<file path="config.mk">
export PLATFORM = ihp-sg13g2
export DESIGN_NAME = sigma_delta_fir_decim_flat
export DESIGN_NICKNAME = d
export VERILOG_FILES = /design/src/rtl/sd_fir_pkg.sv /design/src/rtl/sigma_delta_fir_decim_if.sv /design/src/rtl/sd_fir_ring.sv /design/src/rtl/sigma_delta_fir_decim.sv /design/src/flat_wrapper.sv
export SDC_FILE = /design/constraint.sdc
export NUM_CORES = 1
export LEC_CHECK = 0
export BUFFER_PORTS_ARGS = -buffer_cell sg13g2_buf_2
export CORE_MARGIN = 20
export CORE_UTILIZATION = 52
export DETAILED_ROUTE_END_ITERATION = 10
export GPL_TIMING_DRIVEN = 0
export HOLD_SLACK_MARGIN = 0.03
export PLACE_DENSITY = 0.79
export SETUP_SLACK_MARGIN = 0.3
export SYNTH_ARGS = -nofsm -noshare
export SYNTH_HDL_FRONTEND = slang
export SYNTH_SLANG_ARGS = --single-unit
</file>
<file path="constraint.sdc">
create_clock -name clk -period 10.2 [get_ports clk]
set_input_delay 2.04 -clock clk [delete_from_list [all_inputs] [get_ports clk]]
set_output_delay 2.04 -clock clk [all_outputs]
set_load 0.03 [all_outputs]
</file>
<file path="src/rtl/sd_fir_pkg.sv">
// Shared definitions for the sigma-delta decimating FIR: coefficient table,
// controller states and the saturating narrow helper.
package sd_fir_pkg;

    localparam int PKG_TAPS   = 16;
    localparam int PKG_COEF_W = 16;

    typedef enum logic [1:0] {
        IDLE  = 2'd0,
        MAC   = 2'd1,
        ROUND = 2'd2,
        OUT   = 2'd3
    } state_e;

    // Symmetric low-pass in Q1.15; taps sum to 32768 so DC gain is exactly one.
    localparam logic signed [PKG_COEF_W-1:0] COEFS [PKG_TAPS] = '{
        -16'sd256, -16'sd512,  16'sd0,    16'sd1024,
         16'sd2048, 16'sd3584, 16'sd4608, 16'sd5888,
         16'sd5888, 16'sd4608, 16'sd3584, 16'sd2048,
         16'sd1024, 16'sd0,   -16'sd512, -16'sd256
    };

    function automatic logic signed [63:0] sat_narrow(input logic signed [63:0] v,
                                                      input int w);
        logic signed [63:0] hi;
        logic signed [63:0] lo;
        hi = (64'sd1 <<< (w - 1)) - 64'sd1;
        lo = -(64'sd1 <<< (w - 1));
        if (v > hi) begin
            return hi;
        end else if (v < lo) begin
            return lo;
        end
        return v;
    endfunction

endpackage

</file>
<file path="src/rtl/sigma_delta_fir_decim_if.sv">
// Sample-in / sample-out handshake bundle of the decimating FIR.
interface sigma_delta_fir_decim_if #(
    parameter int WDTH  = 16,
    parameter int OUT_W = 16
);
    logic [WDTH-1:0]         in_data;
    logic                    in_valid;
    logic signed [OUT_W-1:0] out_data;
    logic                    out_valid;
    logic                    out_ready;

    modport master (
        output in_data, in_valid, out_ready,
        input  out_data, out_valid
    );

    modport slave (
        input  in_data, in_valid, out_ready,
        output out_data, out_valid
    );
endinterface

</file>
<file path="src/rtl/sd_fir_ring.sv">
// TAPS-deep sample history; rel_i = 0 reads the newest sample, rel_i = i reads x[n-i].
module sd_fir_ring #(
    parameter int XW   = 17,
    parameter int TAPS = 16,
    parameter int AW   = (TAPS > 1) ? $clog2(TAPS) : 1
) (
    input  logic                 clk,
    input  logic                 rst_n,
    input  logic                 we_i,
    input  logic signed [XW-1:0] wdata_i,
    input  logic [AW-1:0]        rel_i,
    output logic signed [XW-1:0] rdata_o
);
    logic signed [XW-1:0] mem_q [TAPS];
    logic [AW-1:0]        wptr_q;
    logic [AW-1:0]        raddr;

    always_ff @(posedge clk or negedge rst_n) begin
        if (!rst_n) begin
            for (int i = 0; i < TAPS; i++) begin
                mem_q[i] <= '0;
            end
            wptr_q <= '0;
        end else if (we_i) begin
            mem_q[wptr_q] <= wdata_i;
            wptr_q        <= (wptr_q == AW'(TAPS - 1)) ? '0 : wptr_q + AW'(1);
        end
    end

    // wptr_q points one past the newest entry; fold negative offsets back modulo TAPS.
    always_comb begin
        int a;
        a = int'(wptr_q) - 1 - int'(rel_i);
        if (a < 0) begin
            a = a + TAPS;
        end
        raddr = AW'(a);
    end

    assign rdata_o = mem_q[raddr];

endmodule

</file>
<file path="src/rtl/sigma_delta_fir_decim.sv">
// Offset removal, shared-multiplier FIR and decimation by DECIM for the sigma-delta front end.
// Build macro SD_FIR_BYPASS_EN adds a bypass input that sends saturated raw samples straight out.
module sigma_delta_fir_decim
    import sd_fir_pkg::*;
#(
    parameter int WDTH      = 16,
    parameter int OUT_W     = 16,
    parameter int TAPS      = 16,
    parameter int COEF_W    = 16,
    parameter int DECIM     = 2,
    parameter int IN_OFFSET = 128
) (
    input  logic                   clk,
    input  logic                   rst_n,
    sigma_delta_fir_decim_if.slave bus,
`ifdef SD_FIR_BYPASS_EN
    input  logic                   bypass,
`endif
    output logic                   busy,
    output logic                   overrun
);
    localparam int XW    = WDTH + 1;
    localparam int PW    = XW + COEF_W;
    localparam int ACC_W = PW + $clog2(TAPS);
    localparam int TW    = (TAPS > 1) ? $clog2(TAPS) : 1;
    localparam int CW    = (DECIM > 1) ? $clog2(DECIM) : 1;

    state_e                  state_q, state_d;
    logic [TW-1:0]           tap_q, tap_d;
    logic [CW-1:0]           dcnt_q, dcnt_d;
    logic signed [OUT_W-1:0] out_data_q, out_data_d;
    logic                    overrun_q, overrun_d;
    logic                    vld_p1_q;
    logic signed [PW-1:0]    prod_p1_q;
    logic signed [ACC_W-1:0] acc_q, acc_d;

    logic signed [XW-1:0]     x_s;
    logic signed [XW-1:0]     tap_x;
    logic signed [COEF_W-1:0] coef_s;
    logic signed [PW-1:0]     prod_s;
    logic                     accept;
    logic                     trigger;
    logic                     byp;
    logic                     start;

    function automatic logic signed [OUT_W-1:0] round_sat(input logic signed [ACC_W-1:0] a);
        logic signed [ACC_W-1:0] r;
        r = (a + (ACC_W'(1) <<< (COEF_W - 2))) >>> (COEF_W - 1);
        return OUT_W'(sat_narrow(64'(r), OUT_W));
    endfunction

`ifdef SD_FIR_BYPASS_EN
    assign byp = bypass;
`else
    assign byp = 1'b0;
`endif

    assign x_s     = $signed({1'b0, bus.in_data}) - XW'(IN_OFFSET);
    assign accept  = bus.in_valid && ((state_q == IDLE) || ((state_q == OUT) && bus.out_ready));
    assign trigger = accept && (dcnt_q == CW'(DECIM - 1));

    sd_fir_ring #(
        .XW   (XW),
        .TAPS (TAPS),
        .AW   (TW)
    ) u_ring (
        .clk     (clk),
        .rst_n   (rst_n),
        .we_i    (accept),
        .wdata_i (x_s),
        .rel_i   (tap_q),
        .rdata_o (tap_x)
    );

    // Stage p0: one tap product per MAC cycle, registered into p1.
    assign coef_s = COEF_W'(COEFS[tap_q]);
    assign prod_s = PW'(tap_x) * PW'(coef_s);

    always_comb begin
        state_d    = state_q;
        tap_d      = tap_q;
        dcnt_d     = dcnt_q;
        out_data_d = out_data_q;
        overrun_d  = overrun_q;
        acc_d      = acc_q;
        start      = 1'b0;

        if (bus.in_valid && !accept) begin
            overrun_d = 1'b1;
        end
        if (accept) begin
            dcnt_d = (dcnt_q == CW'(DECIM - 1)) ? '0 : dcnt_q + CW'(1);
        end
        // Stage p1 -> accumulator.
        if (vld_p1_q) begin
            acc_d = acc_q + ACC_W'(prod_p1_q);
        end

        case (state_q)
            IDLE: begin
                start = trigger;
            end
            MAC: begin
                tap_d = tap_q + TW'(1);
                if (tap_q == TW'(TAPS - 1)) begin
                    tap_d   = '0;
                    state_d = ROUND;
                end
            end
            ROUND: begin
                // Wait one cycle for the last product to drain into the accumulator.
                if (!vld_p1_q) begin
                    out_data_d = round_sat(acc_q);
                    state_d    = OUT;
                end
            end
            OUT: begin
                if (bus.out_ready) begin
                    state_d = IDLE;
                    start   = trigger;
                end
            end
            default: state_d = IDLE;
        endcase

        if (start) begin
            if (byp) begin
                out_data_d = OUT_W'(sat_narrow(64'(x_s), OUT_W));
                state_d    = OUT;
            end else begin
                state_d = MAC;
                tap_d   = '0;
                acc_d   = '0;
            end
        end
    end

    always_ff @(posedge clk or negedge rst_n) begin
        if (!rst_n) begin
            state_q    <= IDLE;
            tap_q      <= '0;
            dcnt_q     <= '0;
            out_data_q <= '0;
            overrun_q  <= 1'b0;
            vld_p1_q   <= 1'b0;
        end else begin
            state_q    <= state_d;
            tap_q      <= tap_d;
            dcnt_q     <= dcnt_d;
            out_data_q <= out_data_d;
            overrun_q  <= overrun_d;
            vld_p1_q   <= (state_q == MAC);
        end
    end

    always_ff @(posedge clk) begin
        prod_p1_q <= prod_s;
        acc_q     <= acc_d;
    end

    assign bus.out_data  = out_data_q;
    assign bus.out_valid = (state_q == OUT);
    assign busy          = (state_q != IDLE);
    assign overrun       = overrun_q;

endmodule

</file>
<file path="src/flat_wrapper.sv">
// flat-port wrapper written by rule: the top's interface ports become plain ports
module sigma_delta_fir_decim_flat import sd_fir_pkg::*;
#(
    parameter int WDTH      = 16,
    parameter int OUT_W     = 16,
    parameter int TAPS      = 16,
    parameter int COEF_W    = 16,
    parameter int DECIM     = 2,
    parameter int IN_OFFSET = 128
)
  (clk, rst_n, busy, overrun, bus_in_data, bus_in_valid, bus_out_ready, bus_out_data, bus_out_valid);
  sigma_delta_fir_decim_if #(.WDTH(WDTH), .OUT_W(OUT_W)) bus_i ();
  input  logic clk;
  input  logic rst_n;
  output logic busy;
  output logic overrun;
  input wire logic [$bits(bus_i.in_data)-1:0] bus_in_data;
  input wire logic [$bits(bus_i.in_valid)-1:0] bus_in_valid;
  input wire logic [$bits(bus_i.out_ready)-1:0] bus_out_ready;
  output wire logic [$bits(bus_i.out_data)-1:0] bus_out_data;
  output wire logic [$bits(bus_i.out_valid)-1:0] bus_out_valid;
  assign bus_i.in_data = bus_in_data;
  assign bus_i.in_valid = bus_in_valid;
  assign bus_i.out_ready = bus_out_ready;
  assign bus_out_data = bus_i.out_data;
  assign bus_out_valid = bus_i.out_valid;
  sigma_delta_fir_decim #(.WDTH(WDTH), .OUT_W(OUT_W), .TAPS(TAPS), .COEF_W(COEF_W), .DECIM(DECIM), .IN_OFFSET(IN_OFFSET)) u_core (.clk(clk), .rst_n(rst_n), .bus(bus_i), .busy(busy), .overrun(overrun));
endmodule
</file>
==> flow_metrics.env <==
export IMPL_cts_root_buf="buf_16"
export IMPL_cts_made_buffers=53
export IMPL_grt_pass1_vias=22708
export IMPL_tns_ns=0
export IMPL_ys_ff_latch=352
export IMPL_arrival_ns=6.24
export IMPL_io_buffers=30
export IMPL_r2r_cells=35
export IMPL_synth_area_leaders="dfrbpq_1 37%, mux4_1 9.2%, mux2_1 6.4%, nand2_1 5.2%, nor2_1 5.1%"
export IMPL_hold_path_class="flip-flop to flip-flop"
export IMPL_synth_avg_cell_area_um2=15.7
export IMPL_cp_data_required_time_ns=10.34
export IMPL_yosys_area_top_type="dfrbpq_1"
export IMPL_ys_flop_type="dfrbpq_1"
export IMPL_grt_pass1_wl_um=168000
export IMPL_path_class="flip-flop to flip-flop"
export IMPL_ctsHtreeMaxLevel=3
export IMPL_nWellTaps=0
export IMPL_clk_latency_ns=0.28
export IMPL_cts_resized=0
export IMPL_clock_path_buffers=3
export IMPL_outcome="finished, final reports clean"
export IMPL_start_util_pct=53.1
export IMPL_timing_final_max_slew_violations=0
export IMPL_drt_wirelength_per_cell_um=33.7
export IMPL_final_nets=3388
export IMPL_final_antenna_net_count=0
export IMPL_crit_slowest_cell="buf_1"
export IMPL_cts_num_sinks=352
export IMPL_drc=0
export IMPL_syn2layout_area_growth_pct=10.6
export IMPL_vias_per_cell=7.09
export IMPL_dieHeight_um=341
export IMPL_cp_depth=35
export IMPL_skew_ns=0.00795
export IMPL_synth_top_area_share_pct=36.7
export IMPL_yosys_cell_types_count=41
export IMPL_timing_max_cap_violations=0
export IMPL_yosysWarnings=1
export IMPL_place_congestion=0.495
export IMPL_top_usage_layer="Metal2"
export IMPL_period_share_pct=59.8
export IMPL_seq_area_frac_synth_pct=36.7
export IMPL_start_kind="flip-flop"
export IMPL_relSlewSlack_pct=77.3
export IMPL_dp_hpwl_um=88200
export IMPL_gr_total_overflow=0
export IMPL_drt_first_iter_violations=2216
export IMPL_use_metal3_pct=18.8
export IMPL_clk_pin_slew_worst_paths_ns=0.02
export IMPL_cp_max_fo=8
export IMPL_firstDrtPassIters=5
export IMPL_critPathTopFamily="buffers and inverters"
export IMPL_track_usage_pct=12.4
export IMPL_fmax_mhz=164
export IMPL_rsz0062_at_grt="no"
export IMPL_postCtsSetupRepairBufs=0
export IMPL_drive_gt1_share_pct=7.24
export IMPL_antenna_found_initial=0
export IMPL_grt_util_metal2_pct=30.5
export IMPL_placementRows=78
export IMPL_grt_max_degree=9
export IMPL_fin_crit_ns=6.10
export IMPL_cp_num_buf_inv=17
export IMPL_vias=23887
export IMPL_ios=39
export IMPL_core_um2=88500
export IMPL_drv_fanout=0
export IMPL_die_w_um=341
export IMPL_tightest_slew_ns=0.570
export IMPL_finalSetupViolations=0
export IMPL_holdPathStages=1
export IMPL_dieArea_um2=116000
export IMPL_antenna_cells=0
export IMPL_cpMostUsedCell="buf_1"
export IMPL_cts_hold_buf=0
export IMPL_cts_tree="done"
export IMPL_syn_cell_area_um2=47000
export IMPL_crit_path_end_kind="flip-flop"
export IMPL_synthCells=2992
export IMPL_routed_wirelength_um=113000
export IMPL_finalHoldViolCount=0
export IMPL_use_metal4_pct=1.66
export IMPL_crit_path_max_incr_delay_ns=0.45
cells in the mapped netlist (all sizes together) (41+ instances only):
cell type  instances
a21oi            233
mux4             113
a22oi             62
nand3             71
a221oi            41
nor2             334
a21o              52
inv              140
nand2            342
buf              335
and2              55
mux2             166
dfrbpq           352
nand2b            42
xor2              79
xnor2            155
o21ai            255
final timing paths:
check	start	slack, ns	endpoint
max	u_core.tap_q[0]$_DFFE_PN0P_	4.10	u_core.prod_p1_q[28]$_DFF_P_
min in group asynchronous	rst_n	2.32	u_core.bus.out_data[4]$_DFFE_PN0P_
max reg2reg	u_core.tap_q[0]$_DFFE_PN0P_	4.10	u_core.prod_p1_q[28]$_DFF_P_
min	u_core.dcnt_q$_DFFE_PN0P_	0.27	u_core.dcnt_q$_DFFE_PN0P_
max in group asynchronous	rst_n	7.03	u_core.bus.out_data[7]$_DFFE_PN0P_
min reg2reg	u_core.dcnt_q$_DFFE_PN0P_	0.27	u_core.dcnt_q$_DFFE_PN0P_
registers in the layout, indices dropped and copies added (netlist names):
| name | cells |
|---|---|
| u_core.u_ring.mem_q | 272 |
| u_core.acc_q | 29 |
| u_core.prod_p1_q | 22 |
| u_core.bus.out_data | 16 |
| u_core.tap_q | 4 |
| u_core.u_ring.wptr_q | 4 |
| u_core.state_q | 2 |
| u_core.dcnt_q | 1 |
| u_core.overrun | 1 |
| u_core.vld_p1_q | 1 |
through the flow:
stage | std cells | util [%] | setup WS [ns] | hold WS (ns) | instance area, um^2
floorplan | 3042 | - | 6.39 | 0.255 | 47300
global placement | 3072 | 53.8 | 4.26 | 0.266 | 47600
detailed placement | 3313 | 55.8 | 4.24 | 0.267 | 49400
CTS | 3370 | 58.7 | 4.22 | 0.277 | 51900
global route | 3370 | 58.7 | 3.76 | 0.281 | 51900
finish | 3370 | 58.7 | 4.10 | 0.271 | 51900
per-layer routing:
| layer | up-vias | routed length, um |
|---|---|---|
| Metal1 | 11318 | - |
| Metal2 | 11207 | 53400 |
| Metal4 | 46 | 11900 |
| Metal5 | - | 464 |
| Metal3 | 1316 | 47800 |
placed cells by master, fill, tap and decap left out, drive strengths merged, types with 62 or more instances in the layout:
master / instances
a21oi: 233
a22oi: 62
buf: 663
dfrbpq: 352
inv: 140
mux2: 166
mux4: 113
nand2: 342
nand3: 71
nor2: 334
o21ai: 255
xnor2: 155
xor2: 79
cell families after synthesis:
group / count (synthesis) / share of synthesized area, %
XOR/XNOR: 234 / 7.23
AO/OA/AOI/OAI: 643 / 13.6
flip-flops: 352 / 36.7
multiplexers: 279 / 15.6
AND/OR/NAND/NOR: 1008 / 17.5
buffers and inverters: 475 / 9.35
other: 1 / 0.0155
area by class of cell:
class	instances	area [um^2]
buffer	335	3620
clock buffer	57	2590
fill	4491	36500
inverter	140	777
multi-input combinational	2164	25300
sequential	352	17200
tie	51	370
timing repair buffer	271	2020
Power is not shown: default switching activity piles up to over one toggle a cycle in this logic, so the estimate is an artifact.
